This run uses the ASAP7 PDK with modified .lib files. The gates' delay, capacitance and power values were changed, so the results differ from those of the original ASAP7. The other PDK files (.lef, .gds, wire RC) are unchanged.

[src/rtl/lvds_link_monitor.sv]
// LVDS input-link self-test: stimulates one channel group at a time with a tick-rate square
// wave, counts looped-back rising edges per lane and publishes a per-lane pass bit.
module lvds_link_monitor #(
  parameter int NUM_GROUPS   = 2,
  parameter int CH_PER_GROUP = 2,
  parameter int TICK_DIV     = 100,
  parameter int SETTLE_TICKS = 2,
  parameter int WINDOW_TICKS = 32,
  parameter int MIN_EDGES    = 12,
  parameter int MAX_EDGES    = 20,
  parameter int CW           = 8,
  localparam int NL  = NUM_GROUPS * CH_PER_GROUP,
  localparam int AGW = (NUM_GROUPS > 1) ? $clog2(NUM_GROUPS) : 1
) (
  input  logic                  clk_100Mz,
  input  logic                  rst,
  input  logic                  enable,
  input  logic [NL-1:0]         lane_in,
  output logic [NUM_GROUPS-1:0] stim_out,
  output logic [NL-1:0]         ready_channel,
  output logic [AGW-1:0]        active_group,
  output logic                  busy,
  output logic                  scan_done
);

  localparam int PW   = (TICK_DIV > 1) ? $clog2(TICK_DIV) : 1;
  localparam int MAXT = (SETTLE_TICKS > WINDOW_TICKS) ? SETTLE_TICKS : WINDOW_TICKS;
  localparam int TW   = $clog2(MAXT + 1);

  generate
    if (MIN_EDGES > MAX_EDGES || MAX_EDGES >= (1 << CW) - 1 || CW < 1 || CW > 30 ||
        WINDOW_TICKS < 4 || (WINDOW_TICKS % 2) != 0 || SETTLE_TICKS < 1 ||
        TICK_DIV < 2 || NUM_GROUPS < 1 || CH_PER_GROUP < 1) begin : g_bad_params
      $error("lvds_link_monitor: illegal parameter set");
    end
  endgenerate

  typedef enum logic [1:0] {S_IDLE, S_SETTLE, S_MEASURE, S_EVAL} state_e;
  typedef logic [NUM_GROUPS-1:0][CH_PER_GROUP-1:0] lanes_t;

  state_e                           state_q, state_d;
  logic [PW-1:0]                    presc_q, presc_d;
  logic [TW-1:0]                    tcnt_q, tcnt_d;
  logic                             toggle_q, toggle_d;
  logic [CH_PER_GROUP-1:0][CW-1:0]  cnt_q, cnt_d;
  lanes_t                           ready_q, ready_d;
  logic [AGW-1:0]                   ag_q, ag_d;
  logic [NUM_GROUPS-1:0]            stim_q, stim_d;
  logic                             busy_q, busy_d;
  logic                             done_q, done_d;
  lanes_t                           sync1_q, sync2_q, sync3_q, edge_g;
  logic                             tick;
  logic                             stim_on;

  assign tick    = (presc_q == PW'(TICK_DIV - 1));
  assign presc_d = tick ? '0 : presc_q + 1'b1;
  assign edge_g  = sync2_q & ~sync3_q;

  always_comb begin
    state_d  = state_q;
    tcnt_d   = tcnt_q;
    toggle_d = toggle_q;
    cnt_d    = cnt_q;
    ready_d  = ready_q;
    ag_d     = ag_q;
    done_d   = 1'b0;
    case (state_q)
      S_IDLE: begin
        toggle_d = 1'b0;
        tcnt_d   = '0;
        cnt_d    = '0;
        if (enable) state_d = S_SETTLE;
      end
      S_SETTLE: begin
        cnt_d = '0;
        if (!enable) begin
          state_d  = S_IDLE;
          tcnt_d   = '0;
          toggle_d = 1'b0;
        end else if (tick) begin
          toggle_d = ~toggle_q;
          if (tcnt_q == TW'(SETTLE_TICKS - 1)) begin
            state_d = S_MEASURE;
            tcnt_d  = '0;
          end else begin
            tcnt_d = tcnt_q + 1'b1;
          end
        end
      end
      S_MEASURE: begin
        if (!enable) begin
          state_d  = S_IDLE;
          tcnt_d   = '0;
          toggle_d = 1'b0;
          cnt_d    = '0;
        end else begin
          // an edge arriving on the final tick is still counted before EVAL
          for (int unsigned c = 0; c < CH_PER_GROUP; c++) begin
            if (edge_g[ag_q][c] && (cnt_q[c] != '1)) cnt_d[c] = cnt_q[c] + 1'b1;
          end
          if (tick) begin
            toggle_d = ~toggle_q;
            if (tcnt_q == TW'(WINDOW_TICKS - 1)) begin
              state_d = S_EVAL;
              tcnt_d  = '0;
            end else begin
              tcnt_d = tcnt_q + 1'b1;
            end
          end
        end
      end
      S_EVAL: begin
        for (int unsigned c = 0; c < CH_PER_GROUP; c++) begin
          ready_d[ag_q][c] = (cnt_q[c] >= CW'(MIN_EDGES)) && (cnt_q[c] <= CW'(MAX_EDGES));
        end
        if (ag_q == AGW'(NUM_GROUPS - 1)) begin
          ag_d   = '0;
          done_d = 1'b1;
        end else begin
          ag_d = ag_q + 1'b1;
        end
        cnt_d    = '0;
        tcnt_d   = '0;
        toggle_d = 1'b0;
        state_d  = enable ? S_SETTLE : S_IDLE;
      end
      default: state_d = S_IDLE;
    endcase

    // outputs are derived from next-state values so the registers line up with the FSM
    stim_on = (state_d == S_SETTLE) || (state_d == S_MEASURE);
    busy_d  = (state_d != S_IDLE);
    for (int unsigned g = 0; g < NUM_GROUPS; g++) begin
      stim_d[g] = stim_on && (ag_d == AGW'(g)) && toggle_d;
    end
  end

  always_ff @(posedge clk_100Mz or posedge rst) begin
    if (rst) begin
      state_q  <= S_IDLE;
      presc_q  <= '0;
      tcnt_q   <= '0;
      toggle_q <= 1'b0;
      cnt_q    <= '0;
      ready_q  <= '0;
      ag_q     <= '0;
      stim_q   <= '0;
      busy_q   <= 1'b0;
      done_q   <= 1'b0;
      sync1_q  <= '0;
      sync2_q  <= '0;
      sync3_q  <= '0;
    end else begin
      state_q  <= state_d;
      presc_q  <= presc_d;
      tcnt_q   <= tcnt_d;
      toggle_q <= toggle_d;
      cnt_q    <= cnt_d;
      ready_q  <= ready_d;
      ag_q     <= ag_d;
      stim_q   <= stim_d;
      busy_q   <= busy_d;
      done_q   <= done_d;
      sync1_q  <= lane_in;
      sync2_q  <= sync1_q;
      sync3_q  <= sync2_q;
    end
  end

  assign stim_out      = stim_q;
  assign ready_channel = ready_q;
  assign active_group  = ag_q;
  assign busy          = busy_q;
  assign scan_done     = done_q;

endmodule

[config.mk]
export PLATFORM = asap7
export DESIGN_NAME = lvds_link_monitor
export DESIGN_NICKNAME = d
export VERILOG_FILES = /design/src/rtl/lvds_link_monitor.sv
export SDC_FILE = /design/constraint.sdc
export NUM_CORES = 1
export LEC_CHECK = 0
export BUFFER_PORTS_ARGS = -buffer_cell BUFx4_ASAP7_75t_R
export CORE_ASPECT_RATIO = 0.6
export CORE_MARGIN = 2
export CORE_UTILIZATION = 55
export CORNER = TC
export DETAILED_ROUTE_END_ITERATION = 8
export PLACE_DENSITY = 0.77
export SLEW_MARGIN = 20
export SYNTH_ARGS = -nofsm -noshare
export SYNTH_HDL_FRONTEND = slang
export SYNTH_SLANG_ARGS = --single-unit
export TC_NLDM_LIB_FILES = /design/modified/asap7sc7p5t_AO_RVT_TT_nldm_211120.lib /design/modified/asap7sc7p5t_INVBUF_RVT_TT_nldm_220122.lib /design/modified/asap7sc7p5t_OA_RVT_TT_nldm_211120.lib /design/modified/asap7sc7p5t_SIMPLE_RVT_TT_nldm_211120.lib /design/modified/asap7sc7p5t_SEQ_RVT_TT_nldm_220123.lib
export TNS_END_PERCENT = 100
[constraint.sdc]
# times in ps, capacitances in fF
create_clock -name clk_100Mz -period 195 [get_ports clk_100Mz]
set_input_delay 29.25 -clock clk_100Mz [delete_from_list [all_inputs] [get_ports clk_100Mz]]
set_output_delay 29.25 -clock clk_100Mz [all_outputs]
set_load 2 [all_outputs]
[asap7_excerpts/config.mk]
# Excerpt of asap7/config.mk
# A value set with ?= is a default, which the design's own settings replace.
export DONT_USE_CELLS          = *x1p*_ASAP7* *xp*_ASAP7*
export DONT_USE_CELLS          += SDF* ICG*
export PLACE_DENSITY ?= 0.60
export MIN_ROUTING_LAYER       ?= M2
export MIN_CLK_ROUTING_LAYER   ?= M4
export MAX_ROUTING_LAYER       ?= M7
[asap7_excerpts/tech.lef]
# Excerpt of asap7/lef/asap7_tech_1x_201209.lef
LAYER M2
  TYPE ROUTING ;
  DIRECTION HORIZONTAL ;
  WIDTH 0.018 ;
  PITCH 0.045 0.036 ;
END M2
LAYER M3
  TYPE ROUTING ;
  DIRECTION VERTICAL ;
  PITCH 0.036 ;
  WIDTH 0.018 ;
END M3
LAYER M4
  TYPE ROUTING ;
  DIRECTION HORIZONTAL ;
  PITCH 0.048 ;
  WIDTH 0.024 ;
END M4
LAYER M5
  TYPE ROUTING ;
  DIRECTION VERTICAL ;
  PITCH 0.048 ;
  WIDTH 0.024 ;
END M5
LAYER M6
  TYPE ROUTING ;
  DIRECTION HORIZONTAL ;
  PITCH 0.064 ;
  WIDTH 0.032 ;
END M6
LAYER M7
  TYPE ROUTING ;
  DIRECTION VERTICAL ;
  PITCH 0.064 ;
  WIDTH 0.032 ;
  TYPE ROUTING ;
  DIRECTION VERTICAL ;
END M7
# Excerpt of asap7/lef/asap7sc7p5t_28_R_1x_220121a.lef
SITE asap7sc7p5t
  CLASS CORE ;
  SIZE 0.054 BY 0.270 ;
END asap7sc7p5t
[asap7_excerpts/setRC.tcl]
# Excerpt of asap7/setRC.tcl
# kohm/um and fF/um, for estimates until the routed wires are extracted.
set_layer_rc -layer M2 -resistance 4.62311E-02 -capacitance 1.84542E-01
set_layer_rc -layer M3 -resistance 3.63251E-02 -capacitance 1.53955E-01
set_layer_rc -layer M4 -resistance 2.03083E-02 -capacitance 1.89434E-01
set_layer_rc -layer M5 -resistance 1.93005E-02 -capacitance 1.71593E-01
set_layer_rc -layer M6 -resistance 1.18619E-02 -capacitance 1.76146E-01
set_layer_rc -layer M7 -resistance 1.25311E-02 -capacitance 1.47030E-01
set_wire_rc -signal -resistance 3.23151E-02 -capacitance 1.73323E-01
set_wire_rc -clock -resistance 5.13971E-02 -capacitance 1.44549E-01
[asap7_excerpts/modified/cells.lib]
/* Modified .lib (not the original ASAP7 values) */
/* Excerpt of the modified library that the flow read. Cells: for some kinds of gate, the type with
   the most total area after synthesis (run 1). Some cells of the worst setup path after synthesis
   (run 1) are included. Some of that path's arcs have their delay table, with only the index points
   near the path's slews and loads. Where several tables fit an arc's edges, the slowest sets its
   delay; tables that set no delay on this path are left out. The other tables are samples, cut to
   their first index points. Units and nominal conditions, the same in each file, are given once.
   Everything else is left out. */
/* /design/modified/asap7sc7p5t_AO_RVT_TT_nldm_211120.lib (modified) */
library (asap7sc7p5t_AO_RVT_TT_nldm_211120) {
  delay_model : table_lookup;
  capacitive_load_unit (1,ff);
  leakage_power_unit : "1pW";
  time_unit : "1ps";
  voltage_unit : "1V";
  nom_voltage : 0.7;
  lu_table_template (delay_template_7x7_x1) {
    variable_1 : input_net_transition;
    variable_2 : total_output_net_capacitance;
  }
  cell (AO21x1_ASAP7_75t_R) {
    area : 0.08748;
    leakage_power () {
      value : 109.2;
    }
    pin (Y) {
      direction : output;
      function : "(A1 * A2) + (B)";
      max_capacitance : 46.08;
    }
    pin (A1) {
      direction : input;
      capacitance : 0.500422;
      rise_capacitance : 0.500422;
      fall_capacitance : 0.492731;
    }
    pin (A2) {
      direction : input;
      capacitance : 0.513018;
      rise_capacitance : 0.513018;
      fall_capacitance : 0.512649;
    }
    pin (B) {
      direction : input;
      capacitance : 0.513663;
      rise_capacitance : 0.508059;
      fall_capacitance : 0.513663;
    }
  }
  cell (AOI21x1_ASAP7_75t_R) {
    area : 0.11664;
    pin (Y) {
      direction : output;
      function : "(!A1 * !B) + (!A2 * !B)";
      max_capacitance : 23.04;
      timing () {
        related_pin : "A2";
        timing_sense : negative_unate;
        timing_type : combinational;
        cell_rise (delay_template_7x7_x1) {
          index_1 ("5, 10");
          index_2 ("0.36, 0.72, 1.44");
          values ( \
            "6.70037, 7.79258, 9.9427", \
            "7.7558, 8.83477, 11.0114" \
          );
        }
      }
    }
    pin (A1) {
      direction : input;
      capacitance : 1.00127;
      rise_capacitance : 0.988947;
      fall_capacitance : 1.00127;
    }
    pin (A2) {
      direction : input;
      capacitance : 0.86696;
      rise_capacitance : 0.86696;
      fall_capacitance : 0.866219;
    }
    pin (B) {
      direction : input;
      capacitance : 1.02093;
      rise_capacitance : 1.02093;
      fall_capacitance : 1.01916;
    }
  }
}
/* /design/modified/asap7sc7p5t_INVBUF_RVT_TT_nldm_220122.lib (modified) */
library (asap7sc7p5t_INVBUF_RVT_TT_nldm_211120) {
  lu_table_template (delay_template_7x7_x1) {
    variable_1 : input_net_transition;
    variable_2 : total_output_net_capacitance;
  }
  power_lut_template (power_template_7x7_x1) {
    variable_1 : input_transition_time;
    variable_2 : total_output_net_capacitance;
  }
  cell (BUFx6f_ASAP7_75t_R) {
    area : 0.1458;
    leakage_power () {
      value : 507.497;
    }
    pin (Y) {
      direction : output;
      function : "A";
      max_capacitance : 184.32;
      timing () {
        related_pin : "A";
        timing_sense : positive_unate;
        timing_type : combinational;
        cell_fall (delay_template_7x7_x1) {
          index_1 ("5, 10, 20");
          index_2 ("5.76, 11.52, 23.04");
          values ( \
            "13.3972, 16.1794, 21.1457", \
            "14.7528, 17.5407, 22.5146", \
            "17.3744, 20.1626, 25.1246" \
          );
        }
      }
    }
    pin (A) {
      direction : input;
      capacitance : 1.10664;
      rise_capacitance : 1.10555;
      fall_capacitance : 1.10664;
    }
  }
  cell (INVx1_ASAP7_75t_R) {
    area : 0.04374;
    leakage_power () {
      value : 48.6009;
    }
    pin (Y) {
      direction : output;
      function : "!A";
      max_capacitance : 46.08;
      timing () {
        related_pin : "A";
        timing_sense : negative_unate;
        timing_type : combinational;
        cell_rise (delay_template_7x7_x1) {
          index_1 ("5, 10, 20");
          index_2 ("0.72, 1.44");
          values ( \
            "4.42058, 6.2984", \
            "5.56759, 7.43418", \
            "7.41965, 9.7719" \
          );
        }
      }
      internal_power () {
        related_pin : "A";
        rise_power (power_template_7x7_x1) {
          index_1 ("5, 10");
          index_2 ("0.72, 1.44, 2.88");
          values ( \
            "0.115497, 0.118519, 0.120561", \
            "0.110425, 0.113276, 0.114149" \
          );
        }
      }
    }
    pin (A) {
      direction : input;
      capacitance : 0.638526;
      rise_capacitance : 0.638526;
      fall_capacitance : 0.638236;
    }
  }
}
/* /design/modified/asap7sc7p5t_OA_RVT_TT_nldm_211120.lib (modified) */
library (asap7sc7p5t_OA_RVT_TT_nldm_211120) {
  lu_table_template (delay_template_7x7_x1) {
    variable_1 : input_net_transition;
    variable_2 : total_output_net_capacitance;
  }
  cell (OA211x2_ASAP7_75t_R) {
    area : 0.11664;
    leakage_power () {
      value : 136.264;
    }
    pin (Y) {
      direction : output;
      function : "(A1 * B * C) + (A2 * B * C)";
      max_capacitance : 92.16;
      timing () {
        related_pin : "C";
        timing_sense : positive_unate;
        timing_type : combinational;
        when : "(A1 * A2 * B)";
        cell_fall (delay_template_7x7_x1) {
          index_1 ("5, 10, 20");
          index_2 ("1.44, 2.88, 5.76");
          values ( \
            "36.6357, 40.6501, 47.0405", \
            "38.2614, 42.2991, 48.6748", \
            "41.683, 45.7163, 52.0624" \
          );
        }
      }
    }
    pin (A1) {
      direction : input;
      capacitance : 0.47833;
      rise_capacitance : 0.473461;
      fall_capacitance : 0.47833;
    }
    pin (A2) {
      direction : input;
      capacitance : 0.50657;
      rise_capacitance : 0.506318;
      fall_capacitance : 0.50657;
    }
    pin (B) {
      direction : input;
      capacitance : 0.385936;
      rise_capacitance : 0.385936;
      fall_capacitance : 0.379798;
    }
    pin (C) {
      direction : input;
      capacitance : 0.396365;
      rise_capacitance : 0.396365;
      fall_capacitance : 0.387939;
    }
  }
}
/* /design/modified/asap7sc7p5t_SIMPLE_RVT_TT_nldm_211120.lib (modified) */
library (asap7sc7p5t_SIMPLE_RVT_TT_nldm_211120) {
  lu_table_template (delay_template_7x7_x1) {
    variable_1 : input_net_transition;
    variable_2 : total_output_net_capacitance;
  }
  power_lut_template (power_template_7x7_x1) {
    variable_1 : input_transition_time;
    variable_2 : total_output_net_capacitance;
  }
  cell (AND3x1_ASAP7_75t_R) {
    area : 0.08748;
    leakage_power () {
      value : 127.965;
    }
    pin (Y) {
      direction : output;
      function : "(A * B * C)";
      max_capacitance : 46.08;
      timing () {
        related_pin : "A";
        timing_sense : positive_unate;
        timing_type : combinational;
        cell_rise (delay_template_7x7_x1) {
          index_1 ("5, 10");
          index_2 ("0.72, 1.44, 2.88");
          values ( \
            "16.4274, 19.2642, 24.1157", \
            "17.3993, 20.2715, 25.0673" \
          );
        }
      }
    }
    pin (A) {
      direction : input;
      capacitance : 0.719501;
      rise_capacitance : 0.718704;
      fall_capacitance : 0.719501;
    }
    pin (B) {
      direction : input;
      capacitance : 0.674678;
      rise_capacitance : 0.674678;
      fall_capacitance : 0.660143;
    }
    pin (C) {
      direction : input;
      capacitance : 0.673794;
      rise_capacitance : 0.673794;
      fall_capacitance : 0.657918;
    }
  }
  cell (NAND2x1_ASAP7_75t_R) {
    area : 0.08748;
    leakage_power () {
      value : 74.8131;
    }
    pin (Y) {
      direction : output;
      function : "(!A) + (!B)";
      max_capacitance : 46.08;
      timing () {
        related_pin : "A";
        timing_sense : negative_unate;
        timing_type : combinational;
        cell_rise (delay_template_7x7_x1) {
          index_1 ("5, 10");
          index_2 ("0.72, 1.44, 2.88");
          values ( \
            "9.02808, 11.6069, 16.6368", \
            "10.5205, 13.184, 18.1971" \
          );
        }
      }
    }
    pin (A) {
      direction : input;
      capacitance : 1.20802;
      rise_capacitance : 1.20802;
      fall_capacitance : 1.16384;
    }
    pin (B) {
      direction : input;
      capacitance : 1.2082;
      rise_capacitance : 1.20639;
      fall_capacitance : 1.2082;
    }
  }
  cell (NOR2x1_ASAP7_75t_R) {
    area : 0.08748;
    leakage_power () {
      value : 123.094;
    }
    pin (Y) {
      direction : output;
      function : "(!A * !B)";
      max_capacitance : 46.08;
      timing () {
        related_pin : "A";
        timing_sense : negative_unate;
        timing_type : combinational;
        cell_rise (delay_template_7x7_x1) {
          index_1 ("5, 10");
          index_2 ("0.72, 1.44, 2.88");
          values ( \
            "6.45732, 8.40936, 12.2549", \
            "7.50346, 9.4709, 13.3364" \
          );
        }
      }
    }
    pin (A) {
      direction : input;
      capacitance : 0.911238;
      rise_capacitance : 0.877006;
      fall_capacitance : 0.911238;
    }
    pin (B) {
      direction : input;
      capacitance : 0.925634;
      rise_capacitance : 0.925634;
      fall_capacitance : 0.923386;
    }
  }
  cell (OR3x1_ASAP7_75t_R) {
    area : 0.08748;
    leakage_power () {
      value : 147.192;
    }
    pin (Y) {
      direction : output;
      function : "(A) + (B) + (C)";
      max_capacitance : 46.08;
      timing () {
        related_pin : "A";
        timing_sense : positive_unate;
        timing_type : combinational;
        cell_fall (delay_template_7x7_x1) {
          index_1 ("20, 40");
          index_2 ("0.72, 1.44");
          values ( \
            "16.6073, 18.616", \
            "19.6717, 21.7259" \
          );
        }
      }
      internal_power () {
        related_pin : "C";
        rise_power (power_template_7x7_x1) {
          index_1 ("5, 10");
          index_2 ("0.72, 1.44, 2.88");
          values ( \
            "0.0734148, 0.0764864, 0.0791365", \
            "0.070708, 0.0737225, 0.0768535" \
          );
        }
      }
    }
    pin (A) {
      direction : input;
      capacitance : 0.573764;
      rise_capacitance : 0.573764;
      fall_capacitance : 0.57173;
    }
    pin (B) {
      direction : input;
      capacitance : 0.53647;
      rise_capacitance : 0.525491;
      fall_capacitance : 0.53647;
    }
    pin (C) {
      direction : input;
      capacitance : 0.536748;
      rise_capacitance : 0.524744;
      fall_capacitance : 0.536748;
    }
  }
  cell (TIEHIx1_ASAP7_75t_R) {
    area : 0.04374;
    leakage_power () {
      value : 0.754076;
    }
    pin (H) {
      direction : output;
      function : "1";
    }
  }
  cell (XOR2x2_ASAP7_75t_R) {
    area : 0.16038;
    leakage_power () {
      value : 397.23;
    }
    pin (Y) {
      direction : output;
      function : "(A * !B) + (!A * B)";
      max_capacitance : 92.16;
      timing () {
        related_pin : "A";
        timing_sense : positive_unate;
        timing_type : combinational;
        when : "!B";
        cell_rise (delay_template_7x7_x1) {
          index_1 ("5, 10, 20");
          index_2 ("1.44, 2.88, 5.76");
          values ( \
            "15.4542, 18.0752, 22.5671", \
            "16.2635, 18.8827, 23.3745", \
            "17.7641, 20.3711, 24.8472" \
          );
        }
      }
    }
    pin (A) {
      direction : input;
      capacitance : 0.773503;
      rise_capacitance : 0.704883;
      fall_capacitance : 0.773503;
    }
    pin (B) {
      direction : input;
      capacitance : 0.816506;
      rise_capacitance : 0.816506;
      fall_capacitance : 0.810043;
    }
  }
}
/* /design/modified/asap7sc7p5t_SEQ_RVT_TT_nldm_220123.lib (modified) */
library (asap7sc7p5t_SEQ_RVT_TT_nldm_220123) {
  lu_table_template (delay_template_7x7) {
    variable_1 : input_net_transition;
    variable_2 : total_output_net_capacitance;
  }
  power_lut_template (passive_power_template_7x1) {
    variable_1 : input_transition_time;
  }
  cell (DFFASRHQNx1_ASAP7_75t_R) {
    area : 0.37908;
    leakage_power () {
      value : 277.013;
    }
    pin (QN) {
      direction : output;
      function : "IQN";
      max_capacitance : 46.08;
      timing () {
        related_pin : "CLK";
        timing_sense : non_unate;
        timing_type : rising_edge;
        cell_fall (delay_template_7x7) {
          index_1 ("5, 10");
          index_2 ("1.44, 2.88, 5.76, 11.52");
          values ( \
            "37.2051, 43.0183, 51.613, 65.4464", \
            "38.3091, 44.1251, 52.7197, 66.5562" \
          );
        }
      }
    }
    pin (CLK) {
      direction : input;
      capacitance : 0.560108;
      rise_capacitance : 0.560108;
      fall_capacitance : 0.557926;
      internal_power () {
        when : "(!D * !RESETN * !SETN * !QN)";
        rise_power (passive_power_template_7x1) {
          index_1 ("5, 10");
          values ( \
            "0.232302, 0.229774" \
          );
        }
      }
    }
    pin (D) {
      direction : input;
      capacitance : 0.679632;
      rise_capacitance : 0.679632;
      fall_capacitance : 0.676094;
    }
    pin (RESETN) {
      direction : input;
      capacitance : 0.895146;
      rise_capacitance : 0.895146;
      fall_capacitance : 0.892162;
    }
    pin (SETN) {
      direction : input;
      capacitance : 1.30613;
      rise_capacitance : 1.30346;
      fall_capacitance : 1.30613;
    }
    ff (IQN,IQNN) {
      clear : "!SETN";
      clocked_on : "CLK";
      next_state : "!D";
      preset : "!RESETN";
    }
  }
}
Results with the modified .lib:
# Cells and area after synthesis (run 1), for the excerpt's cell types
[synth_cells_by_type]
columns = ["cell", "n", "area_um2"]
rows = [
  ["DFFASRHQNx1", 53, 20.091],
  ["INVx1", 38, 1.662],
  ["OR3x1", 18, 1.575],
  ["AO21x1", 16, 1.400],
  ["AND3x1", 13, 1.137],
  ["NOR2x1", 12, 1.050],
  ["XOR2x2", 6, 0.962],
  ["AOI21x1", 8, 0.933],
  ["OA211x2", 7, 0.816],
  ["NAND2x1", 9, 0.787],
  ["BUFx6f", 3, 0.437],
  ["TIEHIx1", 1, 0.044],
  ["types not in the excerpt (19)", 60, 6.415],
  ["total", 244, 37.310],
]

# Cell delays on the worst setup path before layout (run 1)
# No wires, ideal clock.
[synth_path_start]
path_kind = "register -> register"
launch_clk_at_ps = 0.0
[synth_arcs]
columns = ["cell", "arc", "edge_in_out", "input_transition_ps", "fanout", "load_fF", "arc_delay_ps"]
rows = [
  ["DFFASRHQNx1", "CLK->QN", "rise->fall", 0.0, 5, 3.33, 43.3],
  ["OR3x1", "A->Y", "fall->fall", 26.3, 2, 1.05, 18.5],
  ["OR4x1", "D->Y", "fall->fall", 8.1, 2, 0.77, 21.0],
  ["OA211x2", "C->Y", "fall->fall", 8.1, 1, 1.11, 36.7],
  ["BUFx6f", "A->Y", "fall->fall", 14.3, 7, 6.84, 16.4],
  ["AOI21x1", "A2->Y", "fall->rise", 9.3, 1, 0.56, 8.2],
  ["OA21x2", "B->Y", "rise->rise", 11.8, 1, 0.68, 21.2],
]
[synth_capture]
arrival_ps = 165.3
t_required_ps = 182.9
setup_slack_ps = 17.6

Results with the modified .lib:
==> results of run 1 <==
## flip-flops by register name, summed over array words and instances, names as in the netlist
signal	count
sync2_q	4
tcnt_q	6
presc_q	7
active_group	1
scan_done	1
sync3_q	4
busy	1
sync1_q	4
ready_channel	4
stim_out	2
toggle_q	1
cnt_q	16
state_q	2
## timing repair
| item | 4_1_cts | 5_1_grt |
|---|---|---|
| hold endpoints to repair | 5 | 0 |
| gates resized for setup | 0 | 0 |
| hold buffers | 9 | 0 |
## cells by family after synthesis
family | count (synthesis)
AND/OR/NAND/NOR | 87
flip-flops | 53
buffers and inverters | 46
other | 1
AO/OA/AOI/OAI | 48
XOR/XNOR | 9
## power by group through the flow
stage               Combinational (mW)  Sequential (mW)  Clock [mW]
finish                          0.0470            0.182       0.160
global route                    0.0496            0.182       0.171
CTS                             0.0467            0.182       0.163
detailed placement              0.0430            0.188           0
global placement                0.0425            0.188           0
floorplan                       0.0327            0.187           0
## metal layers
layer  up-vias  part of all wire (%)  global-route usage (%)  routed length (um)
M4          11                    13                    2.09                  76
M5           0                   1.2                   0.901                   7
M7           -                     0                       0                   0
M3         143                    44                    8.62                 265
M6           0                     0                       0                   0
M1         932                     -                       -                   -
M2        1319                    42                    12.8                 250
## worst paths after layout
kind | from | slack, ps | endpoint | depth (start not counted)
worst max-delay path | cnt_q[12]$_DFFE_PP0P_ | 7 | cnt_q[11]$_DFFE_PP0P_ | 5
worst min-delay path | enable | 7 | busy$_DFF_PP0_ | 2
worst max register to register | cnt_q[12]$_DFFE_PP0P_ | 7 | cnt_q[11]$_DFFE_PP0P_ | 5
worst min register to register | sync1_q[1]$_DFF_PP0_ | 24 | sync2_q[1]$_DFF_PP0_ | 1
max in group asynchronous | rst | 150 | toggle_q$_DFF_PP0_ | 3
min in group asynchronous | rst | 11 | presc_q[3]$_DFF_PP0_ | 3
## area by class of cell
cell class | count | share of cell area [%]
clock buffer | 6 | 1.01
clock inverter | 2 | 0.327
inverter | 39 | 3.89
multi-input combinational | 144 | 32.9
sequential | 53 | 45.1
tap | 46 | 3.01
tie | 53 | 5.20
timing repair buffer | 42 | 8.57
## per-stage QoR
stage               area, um2  total power [mW]  hold WS (ps)
floorplan                39.6             0.220          22.6
global placement         43.3             0.231          29.1
detailed placement       43.3             0.231          29.7
CTS                      44.6             0.391          4.91
global route             44.6             0.403          3.88
finish                   44.6             0.389          6.56
## synth_stat cells
library cell,number
AO32x1,1
OAI21x1,5
XOR2x2,6
OR4x1,4
AND3x2,4
INVx3,1
BUFx6f,3
OA21x2,7
NOR2x1,12
OR3x1,18
AND2x2,12
AOI21x1,8
NOR3x1,2
NAND2x2,2
TIEHIx1,1
AND4x1,4
AND2x4,2
AO22x1,2
DFFASRHQNx1,53
OR5x1,1
AO21x1,16
OA211x2,7
AND3x1,13
XNOR2x2,2
BUFx3,2
INVx1,38
OR2x2,4
AO21x2,2
BUFx2,2
XOR2x1,1
NAND2x1,9
==> results.json, run 1 <==
{
  "drive_gt1_share_pct": 29.2,
  "crit_path_max_incr_delay_ps": 52,
  "final_hold_viol_count": 0,
  "p_sw_uw": 142,
  "worstPathRequired_ps": 232,
  "design.core.area_um2": 65.4,
  "dpl_worst_slack_ps": 11.5,
  "powerDensity_nw_per_um2": 8720,
  "crit_chain": "OR3x1 > OR4x1 > OA211x2 > NAND2x1 > AND3x2",
  "syn_avg_cell_area_um2": 0.153,
  "synth_area_leaders": "DFFASRHQNx1 (54%), INVx1 (4.5%), OR3x1 (4.2%)",
  "p_clk_share_pct": 41.2,
  "cap_viol_max_count": 0,
  "grt_max_degree": 54,
  "grt.total_usage_pct": 4.96,
  "ys_warn_count": 1,
  "ctsHtreeMaxLevel": 2,
  "worstMarginPinSlew_ps": 87.4,
  "multi_input_comb_area_um2": 14.7,
  "clock_sinks": 53,
  "dp_hpwl_um": 479,
  "cts_buffers": 5,
  "dp.cells": 368,
  "status": "completed",
  "start_kind": "flop",
  "clock_path_buffers": 2,
  "min_path_type": "input pin to flop",
  "synth_compound_area_share_pct": 13.5,
  "drtPass1Iterations": 6,
  "setup_viol": 0,
  "fin_setup_tns_ps": 0,
  "p_leak_nw": 37.2,
  "crit_buf_inv": 0,
  "die_x_um": 14.6,
  "internal_power_uw": 247,
  "rsz0062_at_grt": "no",
  "routed_wl_um": 599,
  "cp.arrival_ps": 224,
  "crit_path_end_kind": "flop",
  "syn_to_final_growth_pct": 19.5,
  "syn-cell-area_um2": 37.3,
  "num_vias": 2405,
  "yosysSeqAreaShare_pct": 53.8,
  "cpMaxStageDelayCell": "OA211x2",
  "start_util_pct": 57.1,
  "critPathMaxFanout": 7,
  "fin_skew_ps": 5.12,
  "final_cell_mix": "DFFASRHQNx1 (53), TIEHIx1 (53), INVx1 (38)",
  "combPwrFrac_pct": 12.1,
  "cts_tree": "done",
  "synth_simple_gate_area_share_pct": 22.0,
  "synth_xor_area_share_pct": 3.91,
  "drv_slew": 0,
  "slew_headroom_pct": 72.7,
  "wire_per_inst_um": 1.56,
  "seq_power_share_pct": 46.8,
  "insertedDiodeCount": 0,
  "drc_errors": 0,
  "num-fill-cells": 360,
  "first_global_vias": 2152,
  "yosysUniqueCellTypes": 31,
  "seq_area_um2": 20.1,
  "synthAdderAreaFrac_pct": 0,
  "drtAntennaViolNets": 0,
  "path_clk_slew_ps": 39,
  "ios": 16,
  "viasPerCell": 6.25,
  "die_area_um2": 152,
  "root_buffer": "BUFx2",
  "postSynthCellCount": 244,
  "synth_seq_cells": 53,
  "yosysTopAreaCellShare_pct": 53.8,
  "max_freq_mhz": 5330,
  "rows": 23,
  "utilization_pct": 68.2,
  "layout.cells.non_filler": 385,
  "clock_latency_ps": 44,
  "cts_setup_buffers": 0,
  "synth_comb_area_leader": "simple AND/OR/NAND/NOR gates",
  "io_buffers": 15,
  "drt-initial-drc-count": 69,
  "grt-ovfl-total": 0,
  "place.gp.congestion": 0.552,
  "grt_pass1_wl_um": 998,
  "layout_worst_path_cycle_share_pct": 96.2,
  "cp_top_family": "simple AND/OR/NAND/NOR gates",
  "synth_top_area_cell": "DFFASRHQNx1",
  "ir_drop_mv": 5.89,
  "fp.dieH_um": 10.4,
  "nNetsFinal": 345,
  "path_class": "flop to flop",
  "fin_ws_ps": 7.45,
  "swShare_pct": 36.6,
  "post-route-min-period_ps": 188
}
Power figures use the tool's default switching activity.
==> inputs of run 2 (changes only) <==
--- a/config.mk
+++ b/config.mk
@@ -12,6 +12,7 @@
 export CORNER = TC
 export DETAILED_ROUTE_END_ITERATION = 8
 export PLACE_DENSITY = 0.77
+export REMOVE_ABC_BUFFERS = 1
 export SLEW_MARGIN = 20
 export SYNTH_ARGS = -nofsm -noshare
 export SYNTH_HDL_FRONTEND = slang
Results with the modified .lib:
==> results.json, run 2 (same netlist as run 1, synthesis figures left out) <==
{
  "rows": 23,
  "cap_viol_max_count": 0,
  "status": "completed",
  "routed_wl_um": 605,
  "drv_slew": 0,
  "multi_input_comb_area_um2": 14.7,
  "cts_tree": "done",
  "grt_max_degree": 23,
  "cp.arrival_ps": 221,
  "start_util_pct": 57.1,
  "fin_skew_ps": 5.73,
  "crit_path_max_incr_delay_ps": 60,
  "drt-initial-drc-count": 86,
  "fin_hold_ws_ps": 3.67,
  "design.core.area_um2": 65.4,
  "place.gp.congestion": 0.536,
  "post-route-min-period_ps": 188,
  "drtPass1Iterations": 2,
  "num_vias": 2388,
  "ios": 16,
  "largestRegisters": "cnt_q: 16 flops, presc_q: 7 flops, tcnt_q: 6 flops",
  "critPathMaxFanout": 7,
  "grt.total_usage_pct": 4.93,
  "worstPathRequired_ps": 228,
  "layout.cells.non_filler": 385,
  "fin_setup_tns_ps": 0,
  "final_hold_viol_count": 0,
  "die_x_um": 14.6,
  "max_freq_mhz": 5310,
  "crit_path_end_kind": "flop",
  "grt_pass1_wl_um": 1010,
  "first_global_vias": 2135,
  "wire_per_inst_um": 1.57,
  "cp_top_family": "compound AO/OA/AOI/OAI gates",
  "layout_worst_path_cycle_share_pct": 96.6,
  "worstMarginPinSlew_ps": 94.5,
  "io_buffers": 15,
  "cts_hold_buffers": 9,
  "dp_hpwl_um": 475,
  "ir_drop_mv": 10.5,
  "fp.dieH_um": 10.4,
  "drc_errors": 0,
  "crit_chain": "INVx3 > AND3x1 > OA211x2 > AO21x1 > AND3x2",
  "syn_to_final_growth_pct": 20.8,
  "clock_path_buffers": 2,
  "cts_resized": 0,
  "cts_setup_buffers": 0,
  "die_area_um2": 152,
  "drtAntennaViolNets": 0,
  "p_leak_nw": 38.1,
  "dpl_worst_slack_ps": 15.9,
  "viasPerCell": 6.20,
  "dp.cells": 368,
  "finalPower_uw": 463,
  "cpMaxStageDelayCell": "DFFASRHQNx1",
  "fin_ws_ps": 6.71,
  "path_class": "flop to flop",
  "path_clk_slew_ps": 44,
  "min_path_type": "input pin to flop",
  "drive_gt1_share_pct": 29.2,
  "crit_buf_inv": 1,
  "insertedDiodeCount": 0,
  "slew_headroom_pct": 70.5,
  "largest-register": "cnt_q",
  "cts_buffers": 5,
  "powerDensity_nw_per_um2": 10300,
  "start_kind": "flop",
  "setup_viol": 0,
  "nNetsFinal": 345,
  "ctsHtreeMaxLevel": 2,
  "num-fill-cells": 321,
  "largest_register_ffs": 16,
  "final_cell_mix": "DFFASRHQNx1 (53), TIEHIx1 (53), INVx1 (38)",
  "clock_sinks": 53,
  "rsz0062_at_grt": "no",
  "seq_area_um2": 20.1,
  "grt-ovfl-total": 0,
  "clock_latency_ps": 45,
  "root_buffer": "BUFx2"
}
-- run 2: changes by cell type in the layout (fill, tap and decap cells not counted) --
cell and change:
INVx5 +1, INVx3 -2, BUFx3 -2, BUFx6f +1, BUFx24 +1, INVx6 +1
-- run 2: area by class of cell --
class,count,share of cell area [%]
Multi-Input combinational cell,144,32.6
Clock buffer,6,1.78
Inverter,39,3.85
Tap cell,46,2.98
Clock inverter,2,0.485
Sequential cell,53,44.6
Timing Repair Buffer,42,8.61
Tie cell,53,5.14
-- run 2: routing by layer --
metal	global-route usage (%)	up-vias	routed length (um)
M4	1.96	11	71
M6	0	0	0
M3	8.70	123	268
M7	0	-	0
M2	12.9	1322	259
M5	0.663	0	6
M1	-	932	-
-- run 2: worst paths after layout --
check                                        from                            to  slack (ps)  depth (start not counted)
hold / removal                             enable                busy$_DFF_PP0_           4                          2
max in group asynchronous                     rst  ready_channel[2]$_DFFE_PP0P_         125                          3
min in group asynchronous                     rst          presc_q[3]$_DFF_PP0_           8                          2
setup / recovery           active_group$_DFF_PP0_          cnt_q[3]$_DFFE_PP0P_           7                          5
setup reg to reg           active_group$_DFF_PP0_          cnt_q[3]$_DFFE_PP0P_           7                          5
hold reg to reg              sync1_q[0]$_DFF_PP0_          sync2_q[0]$_DFF_PP0_          24                          1
-- run 2: where the power goes --
part | leakage, nW | internal (mW) | switching, mW
clock network | 1.58 | 0.110 | 0.123
logic | 28.6 | 0.0197 | 0.0284
registers | 7.91 | 0.178 | 0.00365
total | 38.1 | 0.308 | 0.155
-- run 2: per-stage QoR --
stage | util (%) | cell area [um2]
6_report | 68.9 | 45.1
3_5_place_dp | 66.4 | 43.4
2_1_floorplan | - | 38.8
3_3_place_gp | 66.4 | 43.4
4_1_cts | 68.9 | 45.1
5_1_grt | 68.9 | 45.1
